--- config.mk ---
export PLATFORM = ihp-sg13g2
export DESIGN_NAME = sync_fifo_thresh
export DESIGN_NICKNAME = d
export VERILOG_FILES = /design/src/rtl/fifo_pkg.sv /design/src/rtl/fifo_mem.sv /design/src/rtl/sync_fifo_thresh.sv
export SDC_FILE = /design/constraint.sdc
export NUM_CORES = 1
export LEC_CHECK = 0
export ABC_AREA = 1
export BUFFER_PORTS_ARGS = -buffer_cell sg13g2_buf_2
export CAP_MARGIN = 20
export CORE_MARGIN = 18
export CORE_UTILIZATION = 43
export CTS_BUF_LIST = sg13g2_buf_2
export CTS_CLUSTER_DIAMETER = 50
export DETAILED_ROUTE_END_ITERATION = 8
export GPL_TIMING_DRIVEN = 0
export MAX_ROUTING_LAYER = Metal4
export PLACE_DENSITY = 0.65
export SLEW_MARGIN = 0
export SYNTH_ARGS = -nofsm -noshare
export SYNTH_HDL_FRONTEND = slang
export SYNTH_SLANG_ARGS = --single-unit
export TNS_END_PERCENT = 1
--- constraint.sdc ---
create_clock -name CLK -period 1 [get_ports CLK]
set_input_delay 0.2 -clock CLK [delete_from_list [all_inputs] [get_ports CLK]]
set_output_delay 0.2 -clock CLK [all_outputs]
set_load 0.02 [all_outputs]
--- src/rtl/fifo_pkg.sv ---
// Shared sizing helpers, parameter legality predicates and the per-cycle
// operation encoding for sync_fifo_thresh and its storage sub-module.
package fifo_pkg;

  // Pointer width for a DEPTH-entry array; a 1-entry array still needs one bit.
  function automatic int ptr_width(input int depth);
    return (depth > 1) ? $clog2(depth) : 1;
  endfunction

  // Occupancy needs one more bit than the pointer so it can reach DEPTH.
  function automatic int count_width(input int depth);
    return ptr_width(depth) + 1;
  endfunction

  function automatic bit is_pow2(input int v);
    return (v >= 2) && ((v & (v - 1)) == 0);
  endfunction

  function automatic bit af_level_ok(input int af_lvl, input int depth);
    return (af_lvl >= 1) && (af_lvl <= depth);
  endfunction

  function automatic bit ae_level_ok(input int ae_lvl, input int depth);
    return (ae_lvl >= 0) && (ae_lvl < depth);
  endfunction

  // Accepted operations in one cycle, encoded as {write, read}.
  typedef enum logic [1:0] {
    OP_IDLE  = 2'b00,
    OP_READ  = 2'b01,
    OP_WRITE = 2'b10,
    OP_BOTH  = 2'b11
  } op_e;

endpackage

--- src/rtl/fifo_mem.sv ---
// Simple dual-port storage for sync_fifo_thresh: one synchronous write port and a
// read port that is registered by default or asynchronous when FWFT_EN is defined.
module fifo_mem #(
  parameter int WL    = 4,
  parameter int DEPTH = 4,
  parameter int PW    = 2
) (
  input  logic          clk,
  input  logic          rst,
  input  logic          we,
  input  logic [PW-1:0] waddr,
  input  logic [WL-1:0] wdata,
  input  logic          re,
  input  logic [PW-1:0] raddr,
  output logic [WL-1:0] rdata
);

  logic [WL-1:0] mem [DEPTH];

  // NOTE: the array has no reset; stale words are unreachable because the
  // controller restarts both pointers at 0 and gates reads with EMPTY.
  always_ff @(posedge clk) begin
    if (we) mem[waddr] <= wdata;
  end

`ifdef FWFT_EN
  // Head word falls through; the register-port controls are not needed here.
  assign rdata = mem[raddr];

  logic unused_ok;
  assign unused_ok = ^{rst, re};
`else
  // NOTE: non-blocking assignment reads the pre-write word when the read and
  // write addresses collide (full FIFO with simultaneous read and write).
  always_ff @(posedge clk) begin
    if (rst)     rdata <= '0;
    else if (re) rdata <= mem[raddr];
  end
`endif

endmodule

--- src/rtl/sync_fifo_thresh.sv ---
// Synchronous FIFO with occupancy count, almost-full/almost-empty thresholds and a
// sticky clearable error flag. Define FWFT_EN for first-word-fall-through output.
module sync_fifo_thresh
  import fifo_pkg::*;
#(
  parameter int WL     = 4,
  parameter int DEPTH  = 4,
  parameter int AF_LVL = DEPTH - 1,
  parameter int AE_LVL = 1
) (
  input  logic                          CLK,
  input  logic                          RST,
  input  logic                          wReq,
  input  logic                          rReq,
  input  logic                          clrErr,
  input  logic [WL-1:0]                 din,
  output logic [WL-1:0]                 dout,
  output logic [count_width(DEPTH)-1:0] COUNT,
  output logic                          FULL,
  output logic                          EMPTY,
  output logic                          AFULL,
  output logic                          AEMPTY,
  output logic                          ERROR
);

  localparam int PW = ptr_width(DEPTH);
  localparam int CW = count_width(DEPTH);

  localparam logic [CW-1:0] DEPTH_C = CW'(DEPTH);
  localparam logic [CW-1:0] AF_C    = CW'(AF_LVL);
  localparam logic [CW-1:0] AE_C    = CW'(AE_LVL);

  if (!is_pow2(DEPTH)) begin : g_bad_depth
    $error("sync_fifo_thresh: DEPTH must be a power of two and at least 2");
  end
  if (!af_level_ok(AF_LVL, DEPTH)) begin : g_bad_af
    $error("sync_fifo_thresh: AF_LVL must lie in 1..DEPTH");
  end
  if (!ae_level_ok(AE_LVL, DEPTH)) begin : g_bad_ae
    $error("sync_fifo_thresh: AE_LVL must lie in 0..DEPTH-1");
  end

  logic [PW-1:0] wptr;
  logic [PW-1:0] rptr;
  logic [CW-1:0] count;
  logic          error;

  logic rd_ok;
  logic wr_ok;
  logic reject;
  op_e  op;

  // A full FIFO still takes a write when a read frees the head slot in the same cycle.
  assign rd_ok  = rReq && !EMPTY;
  assign wr_ok  = wReq && (!FULL || rd_ok);
  assign reject = (wReq && FULL && !rReq) || (rReq && EMPTY);

  // NOTE: every variable in an always_comb is assigned first, so no latch can form.
  always_comb begin
    op = OP_IDLE;
    op = op_e'({wr_ok, rd_ok});
  end

  always_ff @(posedge CLK) begin
    if (RST) begin
      wptr  <= '0;
      rptr  <= '0;
      count <= '0;
      error <= 1'b0;
    end else begin
      if (wr_ok) wptr <= wptr + 1'b1;
      if (rd_ok) rptr <= rptr + 1'b1;

      case (op)
        OP_WRITE: count <= count + 1'b1;
        OP_READ:  count <= count - 1'b1;
        default:  count <= count;
      endcase

      // A fresh rejection outranks a clear arriving in the same cycle.
      if (reject)      error <= 1'b1;
      else if (clrErr) error <= 1'b0;
    end
  end

  fifo_mem #(
    .WL    (WL),
    .DEPTH (DEPTH),
    .PW    (PW)
  ) u_mem (
    .clk   (CLK),
    .rst   (RST),
    .we    (wr_ok),
    .waddr (wptr),
    .wdata (din),
    .re    (rd_ok),
    .raddr (rptr),
    .rdata (dout)
  );

  // Flags decode only the registered count, so they change only after CLK.
  assign COUNT  = count;
  assign FULL   = (count == DEPTH_C);
  assign EMPTY  = (count == '0);
  assign AFULL  = (count >= AF_C);
  assign AEMPTY = (count <= AE_C);
  assign ERROR  = error;

endmodule

==> results of run 1 <==
cell type report:
cell class              instances  share of cell area
tie cells                      28             0.06515
repair buffers                 38              0.1129
plain buffers                   3             0.01222
inverters                      22             0.04014
flip-flops and latches         28              0.4415
clock buffers                   5             0.01454
multi-input cells             100              0.3136
registers in the layout (all words and copies together), names as in the netlist:
name	count
u_mem.mem	16
u_mem.rdata	4
wptr	2
rptr	2
ERROR	1
COUNT	3
critical path, cell delays in order (launching register included):
cell and delay, ns:
dfrbpq_2 0.23, nor2_2 0.10, buf_1 0.10, buf_1 0.07, buf_1 0.08, buf_1 0.08
nor2_2 0.04, xnor2_1 0.08, nand2_1 0.06, a21oi_1 0.06
routing by layer:
metal	vias up	track usage	routed length, um
Metal5	-	-	0
Metal4	0	0	59
Metal3	8	0.07363	1733
Metal2	494	0.1211	2394
Metal1	644	-	-
cells in the mapped netlist:
cell type	instances	area (um^2)
tiehi	1	7.258
nand2b_1	4	36.29
a21oi_1	12	108.9
nand3_1	8	72.58
a22oi_1	5	54.24
buf_4	2	29.03
nand4_1	1	10.89
dfrbpq_1	28	1372
mux2_1	4	72.58
nor2_1	5	36.29
inv_2	1	7.258
nor3_1	5	45.36
nor2b_2	1	12.70
inv_1	21	114.3
nor2_2	2	21.77
buf_2	1	9.072
nand2_2	6	65.32
o21ai_1	21	190.5
nand2_1	24	174.2
xnor2_1	2	29.03
report_power, final:
group          switching, mW  internal, mW  total, mW
Clock                  0.216         0.101      0.317
Sequential            0.0895          1.83       1.92
Combinational          0.390         0.336      0.725
Total                  0.695          2.27       2.96
kinds of logic (layout without fill, tap and decap cells):
kind of cell	Yosys count	count (layout)
xor+xnor	2	2
buf+inv	25	68
simple gates	56	56
other cells	1	28
mux	4	4
flops	28	28
compound gates	38	38
metrics by stage:
step / total power, mW / std cells / utilization
floorplan: 2.335 / 181 / -
global placement: 2.496 / 201 / 0.5260
detailed placement: 2.524 / 205 / 0.5313
CTS: 2.839 / 210 / 0.5424
global route: 3.123 / 224 / 0.5763
finish: 2.962 / 224 / 0.5763
final timing paths:
| path | depth (start not counted) | endpoint | slack [ns] |
|---|---|---|---|
| setup reg to reg | 9 | COUNT[1] | -0.02 |
| setup / recovery | 9 | COUNT[1] | -0.02 |
| hold / removal | 2 | COUNT[1] | 0.17 |
| hold reg to reg | 2 | u_mem.mem[3][2] | 0.30 |
what timing repair did:
item / 4_1_cts / 5_1_grt
resized for setup: 6 / 17
endpoints found under the setup margin: 23 / 27
pin swaps: 0 / 4
cloned: 0 / 0
setup buffers: 0 / 14
hold buffers: 0 / 0
==> flow_metrics.env, run 1 <==
export IMPL_cts_root_buf="buf_2"
export IMPL_setup_violations=1
export IMPL_cts_tree="built"
export IMPL_coreArea_um2=5412
export IMPL_synth_mux_area_fraction=0.02939
export IMPL_drt_iter0_drc=41
export IMPL_std_cell_rows=19
export IMPL_grt_pass1_wl_um=6465
export IMPL_start_util=0.4563
export IMPL_crit_path_end_kind="flop"
export IMPL_grt_pass1_vias=1151
export IMPL_gr_usage_all_layers=0.06577
export IMPL_area_delta_synth_final_pct=26.30
export IMPL_crit_type="flop to flop"
export IMPL_design_area_um2=3119
export IMPL_yosys_warnings=1
export IMPL_critPathLaunch="COUNT[1]"
export IMPL_drv_fanout=0
export IMPL_reg2reg_from="COUNT[1]"
export IMPL_finalNetCount=235
export IMPL_dp_hpwl_um=2999
export IMPL_p_per_area_nw_per_um2=949.8
export IMPL_drv_cap=0
export IMPL_drc=0
export IMPL_tns_ns=-0.02068
export IMPL_cts_sink_count=28
export IMPL_die_w_um=111.8
export IMPL_synth_simple_area_share=0.1925
export IMPL_grt_max_degree=9
export IMPL_synth_xor_area_share=0.01176
export IMPL_io_buffers=20
export IMPL_tap_cells=0
export IMPL_synth_comb_area_leader="simple AND/OR/NAND/NOR gates"
export IMPL_crit_required_ns=1.09
export IMPL_seq_area_um2=1377
export IMPL_diodes=0
export IMPL_min_period_over_period=1.021
export IMPL_clk_latency_ns=0.20
export IMPL_hold_start="RST"
export IMPL_hold_class="input pin to flop"
export IMPL_drtPass1Iterations=4
export IMPL_clk_pin_slew_ns=0.08
export IMPL_slew_headroom=0.9292
export IMPL_period_needed_ns=1.021
export IMPL_fill_cells=319
export IMPL_clk_path_buf_depth=2
export IMPL_layout_setup_ws_ns=-0.02068
export IMPL_placed_cell_area_um2=2876
export IMPL_synth_cells=154
export IMPL_fin_hold_ws_ns=0.1734
export IMPL_place_ws_ns=-0.09187
export IMPL_rsz0062_at_grt="yes"
export IMPL_via_per_inst=5.116
export IMPL_cts_made_buffers=5
export IMPL_io_pins=21
export IMPL_drive_gt1_frac=0.2545
export IMPL_multi_input_area_um2=978.0
export IMPL_violations="setup timing"
export IMPL_worst_pin_slew_ns=0.1775
export IMPL_fin_skew_ns=0.006443
export IMPL_wirelength_um=4186
export IMPL_outcome="complete, but fails checks"
export IMPL_cp_max_fo=5
export IMPL_hold_viol=0
export IMPL_die_y_um=111.8
export IMPL_gr_total_overflow=0
export IMPL_synth_compound_area_frac=0.1432
export IMPL_routedWlPerCell_um=18.69
export IMPL_dr_total_vias=1146
export IMPL_start_kind="flop"
export IMPL_dieArea_um2=12490
export IMPL_post_synth_num_cell_types=20
export IMPL_synth_seq_cells=28
export IMPL_ir_worst_vdd_v=0.006231
export IMPL_crit_arrival_ns=1.11
export IMPL_drt_antenna_violating_nets=0
export IMPL_finalMaxSlewViolations=0
export IMPL_syn_area_um2=2469
export IMPL_globalplace_congestion=0.5571
export IMPL_max_freq_mhz=979.7
export IMPL_final_common_cell="tiehi"
export IMPL_cts_htree_levels=2
export IMPL_p_leak_nw=154.0
export IMPL_yosysSeqAreaShare=0.5555
export IMPL_mostFrequentLayoutCells="tiehi (28), buf_2 (26), dfrbpq_1 (25)"
export IMPL_antenna_found_initial=0
export IMPL_syn_area_per_cell_um2=16.04
(Power assumes the default switching activity.)
==> run 2: changes to the inputs <==
- CELL_PAD_IN_SITES_DETAIL_PLACEMENT: unset -> 1
- CELL_PAD_IN_SITES_GLOBAL_PLACEMENT: unset -> 1
- PLACE_DENSITY: 0.65 -> 0.79
- clock period: 1 -> 1.1 ns (I/O delays scaled with it)
==> run 2 against run 1 <==
Net effect:
- the run now ends clean
- combinational power shrank 11%
- register-to-register slack gained 0.05 ns
- fmax shrank 4.8%
- via count grew 6.1%
- highest routed layer unchanged
==> flow_metrics.env, run 2 (synthesized netlist as in run 1, its figures left out) <==
export IMPL_gr_usage_all_layers=0.07007
export IMPL_hold_class="input pin to flop"
export IMPL_area_delta_synth_final_pct=23.51
export IMPL_top_register="u_mem.mem"
export IMPL_cts_made_buffers=5
export IMPL_die_w_um=111.8
export IMPL_worst_pin_slew_ns=0.2329
export IMPL_grt_max_degree=9
export IMPL_dr_total_vias=1216
export IMPL_crit_arrival_ns=1.16
export IMPL_hold_start="RST"
export IMPL_cts_sink_count=28
export IMPL_power_switching_share=0.2439
export IMPL_numPlacedInstances=205
export IMPL_start_util=0.4563
export IMPL_period_needed_ns=1.072
export IMPL_p_leak_nw=134.4
export IMPL_fin_skew_ns=0.007880
export IMPL_ir_worst_vdd_v=0.007984
export IMPL_holdBufCountCts=0
export IMPL_mostFrequentLayoutCells="tiehi (28), buf_2 (27), dfrbpq_1 (25)"
export IMPL_combPwrFrac=0.240
export IMPL_top_usage_layer="Metal2"
export IMPL_final_common_cell="tiehi"
export IMPL_cp_common_cell="nand2_2"
export IMPL_drtPass1Iterations=4
export IMPL_drt_iter0_drc=32
export IMPL_clk_path_buf_depth=2
export IMPL_grt_util_metal2=0.1362
export IMPL_setup_violations=0
export IMPL_crit_chain="nor2_2 > nand2_2 > nand2_2 > nand3_1 > nand2_2 > buf_1 > nand2_1 > a21oi_1"
export IMPL_drive_gt1_frac=0.2000
export IMPL_final_cells=225
export IMPL_crit_type="flop to flop"
export IMPL_finalMaxSlewViolations=0
export IMPL_io_buffers=20
export IMPL_dp_hpwl_um=3476
export IMPL_p_switching_uw=654.1
export IMPL_via_per_inst=5.404
export IMPL_finalNetCount=236
export IMPL_clk_pin_slew_ns=0.08
export IMPL_coreArea_um2=5412
export IMPL_cp_max_fo=5
export IMPL_drt_antenna_violating_nets=0
export IMPL_drv_fanout=0
export IMPL_hold_path_depth=2
export IMPL_power_frac_seq=0.650
export IMPL_rsz0062_at_grt="yes"
export IMPL_crit_family="simple AND/OR/NAND/NOR gates"
export IMPL_gr_total_overflow=0
export IMPL_slew_headroom=0.9071
export IMPL_cts_htree_levels=2
export IMPL_hold_end="COUNT[0]"
export IMPL_r2r_end="COUNT[1]"
export IMPL_reg2reg_from="COUNT[1]"
export IMPL_drc=0
export IMPL_dieArea_um2=12490
export IMPL_grt_pass1_wl_um=6904
export IMPL_max_freq_mhz=933.0
export IMPL_cts_root_buf="buf_2"
export IMPL_metal3_usage=0.07305
export IMPL_rr_worst_depth=8
export IMPL_crit_required_ns=1.19
export IMPL_antenna_found_initial=0
export IMPL_clkPwrFrac=0.110
export IMPL_std_cell_rows=19
export IMPL_largest_reg_flops=16
export IMPL_tap_cells=0
export IMPL_globalplace_congestion=0.5587
export IMPL_grt_pass1_vias=1190
export IMPL_p_int_mw=2.027
export IMPL_outcome="finished clean"
export IMPL_cp_slowest_cell="dfrbpq_2"
export IMPL_min_period_over_period=0.9744
export IMPL_fin_hold_ws_ns=0.1806
export IMPL_routedWlPerCell_um=21.74
export IMPL_hold_viol=0
export IMPL_die_y_um=111.8
export IMPL_p_per_area_nw_per_um2=879.2
export IMPL_crit_path_end_kind="flop"
export IMPL_grt_metal4_usage=0
export IMPL_wirelength_um=4891
export IMPL_start_kind="flop"
export IMPL_cts_tree="built"
export IMPL_cp_num_buf_inv=1
export IMPL_diodes=0
export IMPL_io_pins=21
export IMPL_clk_latency_ns=0.21
export IMPL_ff2ff_setup_slack_ns=0.03
export IMPL_cpPeakStageDelay_ns=0.23
export IMPL_drv_cap=0
==> run 2: how the worst max path moves through the flow <==
stage               startpoint              end  slack [ns]  cells past startpoint
detailed placement        rReq          wptr[1]       -0.04                      9
CTS                   COUNT[0]          wptr[1]        0.02                      8
global placement          rReq  u_mem.mem[3][3]         0.1                      7
global route          COUNT[1]         COUNT[1]       -0.06                      8
finish                COUNT[1]         COUNT[1]        0.03                      8
floorplan             COUNT[0]         COUNT[2]        0.15                      8
==> run 2: stage by stage <==
step / total power [mW] / setup slack [ns] / TNS, ns / utilization / instance area [um^2]
floorplan: 2.123 / 0.1518 / 0 / - / 2665
global placement: 2.271 / 0.09540 / 0 / 0.5260 / 2847
detailed placement: 2.313 / -0.03505 / -0.09321 / 0.5313 / 2876
CTS: 2.599 / 0.02305 / 0 / 0.5407 / 2927
global route: 2.812 / -0.05715 / -0.1518 / 0.5635 / 3050
finish: 2.681 / 0.02817 / 0 / 0.5635 / 3050
==> run 2: cell type report <==
class / count / area, um^2
plain buffers: 3 / 38.10
clock buffers: 5 / 45.36
fillers: 395 / 2362
inverters: 22 / 123.4
multi-input cells: 100 / 934.4
flip-flops and latches: 28 / 1377
tie cells: 28 / 203.2
repair buffers: 39 / 328.4
==> run 2: power by group through the flow <==
stage | clock network, mW | registers, mW | logic, mW
6_report | 0.296 | 1.74 | 0.644
5_1_grt | 0.348 | 1.75 | 0.709
4_1_cts | 0.308 | 1.74 | 0.547
3_5_place_dp | 0 | 1.77 | 0.542
3_3_place_gp | 0 | 1.76 | 0.508
2_1_floorplan | 0 | 1.78 | 0.340
==> run 2: routing by layer <==
layer   up-vias  wire, um
Metal1      644         -
Metal2      543      2852
Metal3       29      1899
Metal4        0       139
Metal5        -         0
==> run 2: what timing repair did <==
action                     in CTS  in global routing
setup buffers                   0                 16
gates resized for setup         3                  5
pin swaps                       0                  5
gates cloned                    0                  0
setup endpoints to repair       5                 16
==> run 3: changes to the inputs <==
- REMOVE_ABC_BUFFERS: unset -> 1
==> run 3 against run 2 <==
Net effect:
- critical endpoint is now COUNT[2]
- sequential power is essentially flat
- die area is the same
- count of clock-buffer cells in the layout is the same
==> flow_metrics.env, run 3 (synthesized netlist as in run 1, its figures left out) <==
export IMPL_clk_path_buf_depth=2
export IMPL_via_per_inst=5.340
export IMPL_wl_metal3_um=1769
export IMPL_layout_setup_ws_ns=0.06727
export IMPL_cp_max_fo=5
export IMPL_wirelength_um=4400
export IMPL_hold_class="input pin to flop"
export IMPL_fin_skew_ns=0.004184
export IMPL_drt_iter0_drc=28
export IMPL_p_per_area_nw_per_um2=879.3
export IMPL_cts_sink_count=28
export IMPL_gr_usage_all_layers=0.07135
export IMPL_max_freq_mhz=968.3
export IMPL_largest_reg_flops=16
export IMPL_cts_tree="built"
export IMPL_die_w_um=111.8
export IMPL_die_y_um=111.8
export IMPL_period_needed_ns=1.033
export IMPL_clk_latency_ns=0.20
export IMPL_outcome="finished clean"
export IMPL_dieArea_um2=12490
export IMPL_grt_pass1_wl_um=7012
export IMPL_clk_pin_slew_ns=0.08
export IMPL_cp_common_cell="nand2_2"
export IMPL_routedWlPerCell_um=21.05
export IMPL_cts_made_buffers=5
export IMPL_tap_cells=0
export IMPL_start_util=0.4563
export IMPL_min_period_over_period=0.9388
export IMPL_slew_headroom=0.9088
export IMPL_final_common_cell="tiehi"
export IMPL_setup_violations=0
export IMPL_cts_root_buf="buf_2"
export IMPL_finalMaxSlewViolations=0
export IMPL_drtPass1Iterations=5
export IMPL_numPlacedInstances=202
export IMPL_io_buffers=20
export IMPL_std_cell_rows=19
export IMPL_antenna_found_initial=0
export IMPL_crit_arrival_ns=1.13
export IMPL_cp_slowest_cell="dfrbpq_2"
export IMPL_crit_type="flop to flop"
export IMPL_drt_metal2_wl_um=2552
export IMPL_utilization=0.5417
export IMPL_drv_cap=0
export IMPL_cts_htree_levels=2
export IMPL_dp_hpwl_um=3454
export IMPL_place_ws_ns=-0.1215
export IMPL_hold_viol=0
export IMPL_grt_pass1_vias=1177
export IMPL_drv_fanout=0
export IMPL_grt_max_degree=9
export IMPL_gr_total_overflow=0
export IMPL_crit_required_ns=1.19
export IMPL_routed_wl_metal4_um=77
export IMPL_mostFrequentLayoutCells="tiehi (28), dfrbpq_1 (25), buf_2 (25)"
export IMPL_dr_total_vias=1116
export IMPL_start_kind="flop"
export IMPL_coreArea_um2=5412
export IMPL_worst_pin_slew_ns=0.2286
export IMPL_top_register="u_mem.mem"
export IMPL_area_delta_synth_final_pct=18.74
export IMPL_finalNetCount=220
export IMPL_final_cells=209
export IMPL_crit_path_end_kind="flop"
export IMPL_p_leak_nw=145.2
export IMPL_diodes=0
export IMPL_drc=0
export IMPL_crit_chain="nor2_2 > nand2_2 > nand2_2 > nand3_1 > nand2_2 > nand2_2 > nand2_1 > nor2b_2"
export IMPL_routed_top_layer="Metal4"
export IMPL_rsz0062_at_grt="yes"
export IMPL_globalplace_congestion=0.5568
export IMPL_drive_gt1_frac=0.2057
export IMPL_ir_worst_vdd_v=0.004994
export IMPL_cpPeakStageDelay_ns=0.23
export IMPL_drt_antenna_violating_nets=0
export IMPL_io_pins=21
run 3: changes by cell type in the layout (fill, tap and decap cells not counted), sizes merged:
cell  delta
buf     -16
run 3: where the power goes:
group	internal (mW)	switching, mW
combinational	0.218	0.322
sequential	1.66	0.0838
clock	0.0919	0.198
run 3: final timing paths:
kind	from	to	slack, ns	cells after the start
hold / removal	RST	COUNT[1]	0.18	2
setup / recovery	COUNT[0]	COUNT[2]	0.07	8
hold reg to reg	u_mem.mem[3][0]	u_mem.mem[3][0]	0.30	2
setup reg to reg	COUNT[0]	COUNT[2]	0.07	8
run 3: layer usage:
layer | up-vias | GRT usage
Metal1 | 613 | -
Metal4 | 0 | 0
Metal2 | 492 | 0.1362
Metal5 | - | -
Metal3 | 11 | 0.07625
run 3: per-stage QoR:
stage          hold slack [ns]  cell area [um^2]  total power [mW]  setup TNS [ns]
2_1_floorplan           0.2641              2627             2.113               0
3_3_place_gp            0.2761              2809             2.260         -0.3472
3_5_place_dp            0.2827              2838             2.302         -0.6492
4_1_cts                 0.1793              2903             2.584        -0.01251
5_1_grt                 0.1638              2932             2.704        -0.02949
6_report                0.1835              2932             2.578               0
run 3: final cells by class:
type	instances	area, um^2
fill	385	2480
sequential	28	1377
multi-input combinational	100	938.0
timing repair buffer	26	246.8
tie	28	203.2
inverter	22	121.6
clock buffer	5	45.36
run 3: worst max-delay path: cells and delay by family, from the launching register on:
family,cells,cell delay (ns)
and+or+nand+nor,8,0.69
DFF,1,0.23
run 3: what timing repair did:
item / in CTS / in global routing
hold endpoints to repair: 0 / 0
gates resized for setup: 3 / 4
setup buffers: 1 / 1
endpoints found under the setup margin: 13 / 20
hold buffers: 0 / 0
